==> config.mk <==
export PLATFORM = ihp-sg13g2
export DESIGN_NAME = div_ctrl_flat
export DESIGN_NICKNAME = d
export VERILOG_FILES = /design/src/rtl/div_ctrl_pkg.sv /design/src/rtl/div_ctrl_if.sv /design/src/rtl/div_ctrl_step.sv /design/src/rtl/div_ctrl.sv /design/src/flat_wrapper.sv
export SDC_FILE = /design/constraint.sdc
export NUM_CORES = 1
export LEC_CHECK = 0
export BUFFER_PORTS_ARGS = -buffer_cell sg13g2_buf_2
export CAP_MARGIN = 20
export CORE_ASPECT_RATIO = 0.9
export CORE_MARGIN = 22
export CORE_UTILIZATION = 60
export DETAILED_ROUTE_END_ITERATION = 8
export PLACE_DENSITY = 0.82
export REMOVE_ABC_BUFFERS = 1
export SKIP_CTS_REPAIR_TIMING = 1
export SLEW_MARGIN = 20
export SYNTH_ARGS = -nofsm -noshare
export SYNTH_HDL_FRONTEND = slang
export SYNTH_SLANG_ARGS = --single-unit
==> constraint.sdc <==
create_clock -name clk -period 7.6 [get_ports clk]
set_input_delay 0.76 -clock clk [delete_from_list [all_inputs] [get_ports clk]]
set_output_delay 0.76 -clock clk [all_outputs]
set_load 0.05 [all_outputs]
==> src/rtl/div_ctrl_pkg.sv <==
// Shared definitions for the EX-stage divider controller: state encodings,
// handshake constants and default widths.
package div_ctrl_pkg;

    localparam int DIV_WIDTH = 32;
    localparam int DIV_CNT_W = 6;

    localparam logic DIV_START        = 1'b1;
    localparam logic DIV_STOP         = 1'b0;
    localparam logic RESULT_READY     = 1'b1;
    localparam logic RESULT_NOT_READY = 1'b0;

    typedef enum logic [1:0] {
        DIV_IDLE   = 2'b00,
        DIV_BYZERO = 2'b01,
        DIV_ON     = 2'b10,
        DIV_END    = 2'b11
    } div_state_e;

endpackage

==> src/rtl/div_ctrl_if.sv <==
// Divider request/response bundle between the EX stage (master) and the
// divider controller (slave).
//   start       request, held until ready is seen
//   annul       pipeline flush, cancels the operation
//   signed_div  1 = DIV, 0 = DIVU
//   opdata1/2   dividend / divisor
//   result      {remainder, quotient}
//   ready       result valid
//   stallreq    stall request towards the pipeline controller
interface div_ctrl_if import div_ctrl_pkg::*; #(
    parameter int WIDTH = DIV_WIDTH
);
    logic                 start;
    logic                 annul;
    logic                 signed_div;
    logic [WIDTH-1:0]     opdata1;
    logic [WIDTH-1:0]     opdata2;
    logic [2*WIDTH-1:0]   result;
    logic                 ready;
    logic                 stallreq;

    modport master (
        output start, annul, signed_div, opdata1, opdata2,
        input  result, ready, stallreq
    );

    modport slave (
        input  start, annul, signed_div, opdata1, opdata2,
        output result, ready, stallreq
    );
endinterface

==> src/rtl/div_ctrl_step.sv <==
// One restoring-division iteration, purely combinational.
//   work_i    {partial remainder, dividend bits / quotient bits so far}
//   divisor_i divisor magnitude
//   work_o    working register after shift, trial subtract and quotient bit
module div_step import div_ctrl_pkg::*; #(
    parameter int WIDTH = DIV_WIDTH
) (
    input  logic [2*WIDTH-1:0] work_i,
    input  logic [WIDTH-1:0]   divisor_i,
    output logic [2*WIDTH-1:0] work_o
);

    logic [WIDTH:0]   top;
    logic             fits;
    logic [WIDTH-1:0] rem_next;

    always_comb begin
        // Upper WIDTH+1 bits of the register after a left shift by one.
        top  = work_i[2*WIDTH-1:WIDTH-1];
        fits = (top >= {1'b0, divisor_i});
        // The partial remainder is always below the divisor, so after a
        // successful subtract the result fits in WIDTH bits and the
        // modular low-half subtract is exact.
        rem_next = fits ? (top[WIDTH-1:0] - divisor_i) : top[WIDTH-1:0];
        work_o   = {rem_next, work_i[WIDTH-2:0], fits};
    end

endmodule

==> src/rtl/div_ctrl.sv <==
// Multi-cycle restoring divider controller for DIV/DIVU in the EX stage.
// Stalls the pipeline while busy and returns {remainder, quotient}.
//   clk  system clock, rising edge
//   rst  asynchronous reset, active low
//   bus  slave side of div_ctrl_if (request, operands, result, handshake)
//
// state      | meaning
// -----------+-----------------------------------------------------------
// DIV_IDLE   | waiting for start; operands sampled only here
// DIV_BYZERO | divisor was zero; one cycle then END with a zero result
// DIV_ON     | one restoring iteration per cycle, WIDTH iterations total
// DIV_END    | result valid; held until start drops or annul
module div_ctrl import div_ctrl_pkg::*; #(
    parameter int WIDTH = DIV_WIDTH,
    parameter int CNT_W = DIV_CNT_W
) (
    input  logic       clk,
    input  logic       rst,
    div_ctrl_if.slave  bus
);

    localparam logic [CNT_W-1:0] LAST_CNT = CNT_W'(WIDTH - 1);

    div_state_e           state_q,   state_d;
    logic [CNT_W-1:0]     cnt_q,     cnt_d;
    logic [2*WIDTH-1:0]   work_q,    work_d;
    logic [WIDTH-1:0]     divisor_q, divisor_d;
    logic                 op1_neg_q, op1_neg_d;
    logic                 op2_neg_q, op2_neg_d;
    logic                 signed_q,  signed_d;
    logic                 ready_q,   ready_d;
    logic [2*WIDTH-1:0]   result_q,  result_d;

    logic [2*WIDTH-1:0]   step_work;
    logic                 in_op1_neg;
    logic                 in_op2_neg;
    logic [WIDTH-1:0]     in_mag1;
    logic [WIDTH-1:0]     in_mag2;
    logic [WIDTH-1:0]     quot_raw;
    logic [WIDTH-1:0]     rem_raw;
    logic [WIDTH-1:0]     quot_fix;
    logic [WIDTH-1:0]     rem_fix;

    div_step #(.WIDTH(WIDTH)) u_step (
        .work_i    (work_q),
        .divisor_i (divisor_q),
        .work_o    (step_work)
    );

    // Operand magnitudes. The most negative value negates to itself, which
    // is the correct unsigned magnitude.
    always_comb begin
        in_op1_neg = bus.signed_div & bus.opdata1[WIDTH-1];
        in_op2_neg = bus.signed_div & bus.opdata2[WIDTH-1];
        in_mag1    = in_op1_neg ? -bus.opdata1 : bus.opdata1;
        in_mag2    = in_op2_neg ? -bus.opdata2 : bus.opdata2;
    end

    // Sign fix-up applied to the outcome of the final iteration.
    always_comb begin
        quot_raw = step_work[WIDTH-1:0];
        rem_raw  = step_work[2*WIDTH-1:WIDTH];
        quot_fix = (signed_q & (op1_neg_q ^ op2_neg_q)) ? -quot_raw : quot_raw;
        rem_fix  = (signed_q & op1_neg_q) ? -rem_raw : rem_raw;
    end

    always_comb begin
        state_d   = state_q;
        cnt_d     = cnt_q;
        work_d    = work_q;
        divisor_d = divisor_q;
        op1_neg_d = op1_neg_q;
        op2_neg_d = op2_neg_q;
        signed_d  = signed_q;
        ready_d   = ready_q;
        result_d  = result_q;

        case (state_q)
            DIV_IDLE: begin
                ready_d  = RESULT_NOT_READY;
                result_d = '0;
                if (bus.start == DIV_START && !bus.annul) begin
                    if (bus.opdata2 == '0) begin
                        state_d = DIV_BYZERO;
                    end else begin
                        state_d   = DIV_ON;
                        cnt_d     = '0;
                        work_d    = {{WIDTH{1'b0}}, in_mag1};
                        divisor_d = in_mag2;
                        op1_neg_d = in_op1_neg;
                        op2_neg_d = in_op2_neg;
                        signed_d  = bus.signed_div;
                    end
                end
            end

            DIV_BYZERO: begin
                if (bus.annul) begin
                    state_d = DIV_IDLE;
                end else begin
                    state_d  = DIV_END;
                    ready_d  = RESULT_READY;
                    result_d = '0;
                end
            end

            DIV_ON: begin
                if (bus.annul) begin
                    state_d  = DIV_IDLE;
                    ready_d  = RESULT_NOT_READY;
                    result_d = '0;
                end else begin
                    work_d = step_work;
                    cnt_d  = cnt_q + CNT_W'(1);
                    if (cnt_q == LAST_CNT) begin
                        state_d  = DIV_END;
                        ready_d  = RESULT_READY;
                        result_d = {rem_fix, quot_fix};
                    end
                end
            end

            DIV_END: begin
                if (bus.annul || bus.start == DIV_STOP) begin
                    state_d  = DIV_IDLE;
                    ready_d  = RESULT_NOT_READY;
                    result_d = '0;
                end
            end

            default: begin
                state_d  = DIV_IDLE;
                ready_d  = RESULT_NOT_READY;
                result_d = '0;
            end
        endcase
    end

    always_ff @(posedge clk or negedge rst) begin
        if (!rst) begin
            state_q   <= DIV_IDLE;
            cnt_q     <= '0;
            work_q    <= '0;
            divisor_q <= '0;
            op1_neg_q <= 1'b0;
            op2_neg_q <= 1'b0;
            signed_q  <= 1'b0;
            ready_q   <= RESULT_NOT_READY;
            result_q  <= '0;
        end else begin
            state_q   <= state_d;
            cnt_q     <= cnt_d;
            work_q    <= work_d;
            divisor_q <= divisor_d;
            op1_neg_q <= op1_neg_d;
            op2_neg_q <= op2_neg_d;
            signed_q  <= signed_d;
            ready_q   <= ready_d;
            result_q  <= result_d;
        end
    end

    assign bus.result   = result_q;
    assign bus.ready    = ready_q;
    // Combinational so the stall covers the very cycle start first appears.
    assign bus.stallreq = bus.start & ~ready_q & ~bus.annul;

endmodule

==> src/flat_wrapper.sv <==
// flat-port wrapper written by rule: the top's interface ports become plain ports
module div_ctrl_flat import div_ctrl_pkg::*;
#(
    parameter int WIDTH = DIV_WIDTH,
    parameter int CNT_W = DIV_CNT_W
)
  (clk, rst, bus_start, bus_annul, bus_signed_div, bus_opdata1, bus_opdata2, bus_result, bus_ready, bus_stallreq);
  div_ctrl_if #(.WIDTH(WIDTH)) bus_i ();
  input  logic clk;
  input  logic rst;
  input wire logic [$bits(bus_i.start)-1:0] bus_start;
  input wire logic [$bits(bus_i.annul)-1:0] bus_annul;
  input wire logic [$bits(bus_i.signed_div)-1:0] bus_signed_div;
  input wire logic [$bits(bus_i.opdata1)-1:0] bus_opdata1;
  input wire logic [$bits(bus_i.opdata2)-1:0] bus_opdata2;
  output wire logic [$bits(bus_i.result)-1:0] bus_result;
  output wire logic [$bits(bus_i.ready)-1:0] bus_ready;
  output wire logic [$bits(bus_i.stallreq)-1:0] bus_stallreq;
  assign bus_i.start = bus_start;
  assign bus_i.annul = bus_annul;
  assign bus_i.signed_div = bus_signed_div;
  assign bus_i.opdata1 = bus_opdata1;
  assign bus_i.opdata2 = bus_opdata2;
  assign bus_result = bus_i.result;
  assign bus_ready = bus_i.ready;
  assign bus_stallreq = bus_i.stallreq;
  div_ctrl #(.WIDTH(WIDTH), .CNT_W(CNT_W)) u_core (.clk(clk), .rst(rst), .bus(bus_i));
endmodule
==> flow_summary.json, run 1 <==
{
  "synth_seq_cells": 172,
  "setup-violations-final": 0,
  "timing.clock.skew_ns": 0.01297,
  "violations": "max-fanout violations",
  "global_route.peak_usage_layer": "Metal2",
  "ant_nets": 0,
  "drv_fanout": 1,
  "totalNegativeSetupSlack_ns": 0,
  "outcome": "finished, violations left",
  "netlist.top_cell.by_area": "dfrbpq_1",
  "wl_per_cell_um": 26.32,
  "grt_use_metal3": 0.1780,
  "number_of_global_route_vias_before_repair": 11790,
  "grt_setup_unrepaired": "false",
  "max-cap-violations": 0,
  "dpl_worst_slack_ns": 3.036,
  "final.min_clock_period_ns": 4.247,
  "io-pin-count": 135,
  "p_leak_nw": 979.8,
  "slew-limit-headroom": 0.7043,
  "yosys_warnings": 1,
  "drc": 0,
  "wirelength_um": 49610,
  "metal2_layer_usage_reported_by_global_route": 0.2647,
  "timing.critical_path.arrival_ns": 4.49,
  "yosys.area.top_type_share": 0.3534,
  "flow.area_growth_from_synthesis_pct": 6.665,
  "area_of_the_core_um2": 38850,
  "groute.usage.overall": 0.1089,
  "cts.path.max_buffers": 3,
  "layout_commonest_cell": "nand2_1",
  "hold_viol_final": 0,
  "finalMaxSlewViolations": 0,
  "netlist_area_pre_place_um2": 23850,
  "worst_hold_path_type": "reg -> reg",
  "end_kind": "flip-flop",
  "num_rows": 49,
  "grt_antenna_before_repair": 0,
  "syn_area_per_cell_um2": 13.38,
  "grt_metal4_use": 0.002433,
  "postLayoutCellArea_um2": 25440,
  "fillerInstances": 2018,
  "first_pass_iters": 4,
  "critical_path_required_ns": 7.84,
  "critical_setup_path_kind": "in -> reg",
  "netlist_instances": 1782,
  "clk_pin_slew_ns": 0.03,
  "placedCellCount": 1824,
  "hold_slack_ns": 0.2785,
  "cts_buffers": 49,
  "cts_tree": "done",
  "grt_max_degree": 17,
  "diodes": 0,
  "floorplan.die.height_um": 233.1,
  "clock_latency_ns": 0.38,
  "critical_path.startpoint_type": "primary input",
  "synth.top_cells.by_area": "dfrbpq_1, o21ai_1, nand2_1",
  "design_power_total_mw": 2.691,
  "final_layout_size_suffix_gt1_frac": 0.1093,
  "achievable_freq_mhz": 235.5,
  "die_width_um": 254.1,
  "most-common-layout-cells": "nand2_1, o21ai_1, dfrbpq_1",
  "cts_sinks": 172,
  "num-nets-final": 1944,
  "synthDistinctLibCells": 35,
  "n_tap_cell": 0,
  "power.density_nw_per_um2": 105.8,
  "initial_utilization": 0.6138,
  "crit_fanout": 8,
  "grt_first_pass_wirelength_um": 77420,
  "setup_slack_ns": 3.353,
  "clk_root_buffer_cell": "buf_8",
  "tightestPinTransition_ns": 0.7414,
  "final_util": 0.6547,
  "grt_overflow": 0,
  "synth_ff_type": "dfrbpq_1",
  "design.die.area_um2": 59250,
  "synth_sequential_area_ratio": 0.3534,
  "route.detailed.vias_per_inst": 6.514,
  "layout.cells.non_filler": 1885,
  "place_area_um2": 23870,
  "place.port_buffers": 134,
  "dpl.hpwl_um": 39260,
  "via_count": 12280,
  "vdd_ir_drop_max_v": 0.002182,
  "gp_congestion": 0.5269,
  "cts_max_level": 5,
  "drt-initial-drc-count": 817,
  "fin_crit_sh": 0.5588
}
power by group:
group	switching (mW)	total, mW	internal [mW]
clock	0.307	0.936	0.629
combinational	0.233	0.385	0.152
sequential	0.0623	1.37	1.31
total	0.602	2.69	2.09
worst paths after layout:
path | endpoint | slack [ns] | from | cells after the start
max | u_core.work_q[20] | 3.35 | bus_opdata2[0] | 22
min | u_core.bus.result[22] | 0.28 | u_core.bus.result[22] | 2
max reg2reg | u_core.bus.result[48] | 3.54 | u_core.work_q[39] | 18
min reg2reg | u_core.bus.result[22] | 0.28 | u_core.bus.result[22] | 2
max in group asynchronous | u_core.work_q[18] | 5.47 | rst | 7
min in group asynchronous | u_core.divisor_q[5] | 0.62 | rst | 1
worst max-delay path, cell delays in order:
cell      delay, ns
buf_2          0.07
or3_1          0.20
nor4_2         0.20
and4_1         0.23
and4_1         0.21
nand3b_1       0.23
nor4_2         0.20
nand3_1        0.20
nor3_2         0.14
nand2b_1       0.19
or4_1          0.26
nand2b_1       0.11
and2_1         0.10
o21ai_1        0.21
buf_1          0.22
buf_1          0.16
buf_1          0.16
buf_1          0.17
buf_1          0.16
buf_1          0.17
nand2_1        0.09
o21ai_1        0.04
state kept, by name, summed over array words and instances (netlist names):
signal             flops
u_core.bus.ready       1
u_core.bus.result     64
u_core.cnt_q           6
u_core.divisor_q      32
u_core.op1_neg_q       1
u_core.op2_neg_q       1
u_core.signed_q        1
u_core.state_q         2
u_core.work_q         64
kinds of logic (layout without fill, tap and decap cells):
logic type,after synthesis,count (layout),share of synthesized area
buf+inv,299,402,0.1069
simple gates,708,708,0.2565
flops,172,172,0.3534
mux,8,8,0.006087
compound gates,417,417,0.1688
xor+xnor,178,178,0.1083
layout make-up:
cell class / count / area (µm²) / share of cell area
repair buffers: 259 / 2123 / 0.08346
clock buffers: 49 / 1504 / 0.05913
flip-flops and latches: 172 / 8426 / 0.3313
clock inverters: 12 / 65.32 / 0.002568
multi-input cells: 1311 / 12870 / 0.5060
inverters: 82 / 446.3 / 0.01755
metal layers:
layer / wire length, µm / vias up
Metal1: - / 6180
Metal2: 24050 / 5605
Metal3: 22640 / 484
Metal4: 2849 / 9
Metal5: 69 / -
synth_stat cells, types with 9 or more instances:
cell      count
xnor2_1     128
nand3b_1     14
a21oi_1     111
a22oi_1      18
nor4_2        9
buf_8        17
inv_1        82
buf_2        50
and2_1       34
nor2b_1      27
nand4_1      16
or3_1        10
nor4_1       18
nor2_1      153
xor2_1       50
buf_4        22
nor3_1       38
nand2_1     261
nand3_1      32
a21o_1       13
nand2b_1     49
or2_1         9
buf_1       128
dfrbpq_1    172
a221oi_1     30
o21ai_1     245
and3_1        9
(Power assumes the default switching activity.)
==> run 2: changes to the inputs <==
ABC_AREA = 1   (was default)
PLACE_DENSITY = 0.83   (was 0.82)
clock period = 4.39 ns   (was 7.6 ns; I/O delays follow)
==> run 2 against run 1 <==
The run still ends with max-fanout violations unresolved. Via count fell by 8.3%. Utilization up 6.5 points. Hold slack better by 0.0078 ns. Synthesized cell count down 13%. Sequential share of layout area is 2.5 points higher. Power increased to 3.3 times the previous value. First-iteration DRC count down 27%. Highest routed layer unchanged.
==> flow_summary.json, run 2 <==
{
  "critical_setup_path_kind": "reg -> reg",
  "cts_tree": "done",
  "synth_sequential_area_ratio": 0.4151,
  "post-synth-top-count-cell": "nand2_1",
  "cts_sinks": 172,
  "worst_hold_path_type": "reg -> reg",
  "drc": 0,
  "final_layout_size_suffix_gt1_frac": 0.1436,
  "initial_utilization": 0.6169,
  "cts_buffers": 49,
  "flow.area_growth_from_synthesis_pct": 16.60,
  "netlist.top_cell.by_area": "dfrbpq_1",
  "floorplan.die.height_um": 218.5,
  "reg2reg_from": "u_core.divisor_q[0]",
  "final_util": 0.7193,
  "place_area_um2": 21890,
  "num-nets-final": 1890,
  "switching_power_mw": 3.471,
  "hold_path_depth": 2,
  "critical_path.max_stage_delay_ns": 0.20,
  "first_pass_iters": 5,
  "hold_slack_ns": 0.2863,
  "vdd_ir_drop_max_v": 0.009277,
  "cellInternalPower_mw": 5.499,
  "fin_crit_sh": 0.9385,
  "synth_ff_type": "dfrbpq_1",
  "yosys.area.top_type_share": 0.4151,
  "critical_path_required_ns": 4.63,
  "syn_area_per_cell_um2": 13.08,
  "timing.critical_path.arrival_ns": 4.36,
  "number_of_global_route_vias_before_repair": 10780,
  "layout_commonest_cell": "nand2_1",
  "crit_top_cell": "nand2_2",
  "io-pin-count": 135,
  "design.die.area_um2": 51980,
  "synthTopCellsByCount": "nand2_1, o21ai_1, inv_1",
  "postLayoutCellArea_um2": 23670,
  "tightestPinTransition_ns": 0.5305,
  "n_tap_cell": 0,
  "slew-limit-headroom": 0.7884,
  "grt_antenna_before_repair": 0,
  "outcome": "finished, violations left",
  "whs_endpoint": "u_core.cnt_q[3]",
  "design_power_total_mw": 8.971,
  "yosys_warnings": 1,
  "crit_fanout": 5,
  "wl_per_cell_um": 24.22,
  "via_count": 11260,
  "grt_overflow": 0,
  "cts_max_level": 5,
  "route.detailed.vias_per_inst": 6.152,
  "layout.cells.non_filler": 1831,
  "most-common-layout-cells": "nand2_1, o21ai_1, inv_1",
  "sequentialPowerShare": 0.381,
  "timing.clock.skew_ns": 0.007864,
  "finalMaxSlewViolations": 0,
  "regToRegEndpoint": "u_core.bus.result[25]",
  "totalNegativeSetupSlack_ns": 0,
  "r2r.worst_path.cells": 50,
  "max-cap-violations": 0,
  "synthDistinctLibCells": 31,
  "area_of_the_core_um2": 32900,
  "grt_first_pass_wirelength_um": 68800,
  "netlist_area_pre_place_um2": 20300,
  "synth_seq_cells": 172,
  "end_kind": "flip-flop",
  "power.density_nw_per_um2": 379.0,
  "place.port_buffers": 134,
  "synth.top_cells.by_area": "dfrbpq_1, o21ai_1, nand2_1",
  "drt-initial-drc-count": 598,
  "p_sw_frac": 0.3870,
  "clk_root_buffer_cell": "buf_8",
  "placedCellCount": 1756,
  "critical_path.startpoint_type": "flip-flop",
  "achievable_freq_mhz": 242.7,
  "final.min_clock_period_ns": 4.120,
  "hold_viol_final": 0,
  "setup_slack_ns": 0.2701,
  "violations": "max-fanout violations",
  "worst_hold_startpoint": "u_core.cnt_q[3]",
  "p_leak_nw": 729.0,
  "critical-path-slowest-cell": "dfrbpq_1",
  "wirelength_um": 44340,
  "dpl.hpwl_um": 35210,
  "ant_nets": 0,
  "groute.usage.overall": 0.1103,
  "netlist_instances": 1552,
  "drv_fanout": 1,
  "r2r_slack_ns": 0.27,
  "setup-violations-final": 0,
  "diodes": 0,
  "gp_congestion": 0.5278,
  "comb_power_share": 0.440,
  "fillerInstances": 1565,
  "cts.path.max_buffers": 3,
  "dpl_worst_slack_ns": -0.04945,
  "grt_max_degree": 17,
  "clk_pin_slew_ns": 0.03,
  "clock_latency_ns": 0.37,
  "num_rows": 45,
  "die_width_um": 237.9,
  "power_frac_clock": 0.179
}
-- run 2: cell types whose count changed after synthesis, sizes merged, moves of 15 or more --
cell	change
buf	-150
inv	+110
xnor2	-90
a21oi	+42
nand2	+39
nand3	+29
xor2	-29
nand2b	-27
nor4	-27
nor3	-20
nor2b	-19
and2	-15
o21ai	-15
-- run 2: worst max-delay path by stage --
| stage | from | endpoint | cells after the start |
|---|---|---|---|
| 3_5_place_dp | bus_opdata2[1] | u_core.signed_q | 39 |
| 2_1_floorplan | u_core.divisor_q[0] | u_core.bus.result[30] | 47 |
| 3_3_place_gp | bus_opdata2[1] | u_core.divisor_q[8] | 40 |
| 5_1_grt | u_core.divisor_q[0] | u_core.bus.result[25] | 50 |
| 4_1_cts | u_core.divisor_q[0] | u_core.bus.result[27] | 49 |
| 6_report | u_core.divisor_q[0] | u_core.bus.result[25] | 50 |
-- run 2: power by group through the flow --
stage	Sequential, mW	Combinational [mW]	Clock, mW
after floorplan	3.77	2.28	0
after global placement	3.41	3.69	0
after detailed placement	3.43	3.81	0
after CTS	3.41	3.84	1.61
after global routing	3.48	4.35	1.68
final	3.42	3.95	1.61
-- run 2: worst max-delay path: cells and delay by family, from the launching register on --
kind            cells  cell delay [ns]
compound gates      5             0.57
flops               1             0.20
buf+inv             4             0.35
simple gates       41             2.84
-- run 2: metal layers --
layer	global-route usage	vias up	routed length, µm
Metal1	-	5757	-
Metal2	0.2742	5077	22570
Metal4	0.001852	13	2374
Metal5	0	-	82
Metal3	0.1763	417	19310
-- run 2: cell type report --
class	count	area [µm²]	share of cell area
repair buffers	285	2429	0.1026
clock inverters	12	65.32	0.002760
clock buffers	49	1504	0.06355
multi-input cells	1121	10180	0.4301
flip-flops and latches	172	8430	0.3562
inverters	192	1060	0.04477
-- run 2: cell families (layout without fill, tap and decap cells) --
logic type,count (synthesis),in the layout,share of synthesized area
DFF,172,172,0.4151
buffers and inverters,259,538,0.08661
and+or+nand+nor,625,625,0.2481
xor gates and xnor gates,59,59,0.04219
AOI/OAI and AO/OA,431,431,0.2026
muxes,6,6,0.005363
==> run 3: changes to the inputs <==
CORE_UTILIZATION = 50   (was 60)
PLACE_DENSITY = 0.74   (was 0.83)
RECOVER_POWER = 100   (was default)
clock period = 3.55 ns   (was 4.39 ns; I/O delays follow)
==> run 3 against run 2 <==
The run ends with max-fanout violations, negative setup slack unresolved. Clock-buffer cell count did not move. Sequential cell count is the same. Hold slack lost 0.059 ns. Maximum frequency down 2.8%. Largest cell class unchanged.
==> flow_summary.json, run 3 (synthesis results as in run 2) <==
{
  "grt_first_pass_wirelength_um": 71160,
  "p_leak_nw": 1012,
  "critical-path-slowest-cell": "dfrbpq_2",
  "critical_path.max_stage_delay_ns": 0.20,
  "drc": 0,
  "crit_fanout": 4,
  "grt_max_degree": 17,
  "violations": "max-fanout violations, negative setup slack",
  "clock_latency_ns": 0.37,
  "design_power_total_mw": 12.11,
  "design.die.area_um2": 60290,
  "dpl.hpwl_um": 36430,
  "gp_congestion": 0.5189,
  "ant_nets": 0,
  "initial_utilization": 0.5062,
  "num_rows": 50,
  "grt_overflow": 0,
  "vdd_ir_drop_max_v": 0.01431,
  "flow.area_growth_from_synthesis_pct": 32.98,
  "hold_viol_final": 0,
  "r2r.worst_path.cells": 49,
  "clk_root_buffer_cell": "buf_8",
  "hold_path_depth": 3,
  "wl_per_cell_um": 23.66,
  "crit_top_cell": "buf_1",
  "critical_path.startpoint_type": "flip-flop",
  "worst_hold_path_type": "in -> reg",
  "groute.usage.overall": 0.09919,
  "final_layout_size_suffix_gt1_frac": 0.1807,
  "fillerInstances": 1992,
  "cts_tree": "done",
  "floorplan.die.height_um": 235.2,
  "grt_setup_unrepaired": "true",
  "power.density_nw_per_um2": 448.6,
  "n_tap_cell": 0,
  "num-nets-final": 2151,
  "area_of_the_core_um2": 40100,
  "finalMaxSlewViolations": 0,
  "final.min_clock_period_ns": 4.239,
  "clk_pin_slew_ns": 0.03,
  "cts_sinks": 172,
  "wirelength_um": 49500,
  "drt-initial-drc-count": 758,
  "end_kind": "flip-flop",
  "grt_antenna_before_repair": 0,
  "setup_slack_ns": -0.6895,
  "outcome": "finished, violations left",
  "critical_path_required_ns": 3.79,
  "setup-violations-final": 50,
  "max-cap-violations": 0,
  "critical_setup_path_kind": "reg -> reg",
  "drv_fanout": 1,
  "worst_path_dominant_cell_family": "buffers and inverters",
  "via_count": 12290,
  "cts_max_level": 5,
  "regArea_um2": 8428,
  "hold_slack_ns": 0.2273,
  "multi_input_area_um2": 10700,
  "route.detailed.vias_per_inst": 5.874,
  "place.port_buffers": 134,
  "timing.clock.skew_ns": 0.007499,
  "cts.path.max_buffers": 3,
  "most-common-layout-cells": "buf_1, o21ai_1, nand2_1",
  "cts_buffers": 49,
  "crit_buf_inv": 35,
  "io-pin-count": 135,
  "fin_crit_sh": 1.194,
  "first_pass_iters": 5,
  "timing.critical_path.arrival_ns": 4.48,
  "diodes": 0,
  "slew-limit-headroom": 0.8713,
  "achievable_freq_mhz": 235.9,
  "tightestPinTransition_ns": 0.3226,
  "worstSetupPathDepth": 49,
  "number_of_global_route_vias_before_repair": 11240,
  "die_width_um": 256.4,
  "layout_commonest_cell": "buf_1",
  "dpl_worst_slack_ns": -0.4558
}
[run 3: report_power, final]
group | switching [mW] | internal, mW
Combinational | 3.67 | 2.22
Sequential | 0.387 | 3.84
Clock | 0.649 | 1.35
[run 3: path summary, 6_finish.rpt]
| kind | start | endpoint | slack [ns] |
|---|---|---|---|
| setup / recovery | u_core.divisor_q[0] | u_core.bus.result[51] | -0.69 |
| hold / removal | bus_opdata2[17] | u_core.divisor_q[17] | 0.23 |
| setup reg to reg | u_core.divisor_q[0] | u_core.bus.result[51] | -0.69 |
| hold reg to reg | u_core.bus.result[59] | u_core.bus.result[59] | 0.28 |
| max in group asynchronous | rst | u_core.divisor_q[5] | 2.22 |
| min in group asynchronous | rst | u_core.work_q[58] | 0.48 |
[run 3: metal layers]
metal	share of wire	up-vias	track usage	wire, µm
Metal5	0.00038	-	0	19
Metal4	0.057	2	0.002482	2836
Metal3	0.42	470	0.1593	20920
Metal2	0.52	5529	0.2446	25720
Metal1	-	6288	-	-
[run 3: cell type report]
type,count,share of cell area
multi-input cells,1121,0.3964
flip-flops and latches,172,0.3122
repair buffers,546,0.1926
clock buffers,49,0.05572
inverters,192,0.04073
clock inverters,12,0.002420
[run 3: worst register-to-register path: cells and delay by family (launching register included)]
kind            cells  stage delay (ns)
buf+inv            35             2.49
xor+xnor            1             0.07
flops               1             0.20
compound gates      6             0.57
simple gates        7             0.78
[run 3: through the flow]
stage / cell area, µm² / util / cells / TNS, ns
after floorplan: 19600 / - / 1485 / -42.90
after global placement: 23280 / 0.5806 / 1921 / -37.00
after detailed placement: 23280 / 0.5806 / 1921 / -51.65
after CTS: 24850 / 0.6197 / 1982 / -15.82
after global routing: 26990 / 0.6732 / 2092 / -54.52
final: 26990 / 0.6732 / 2092 / -15.44
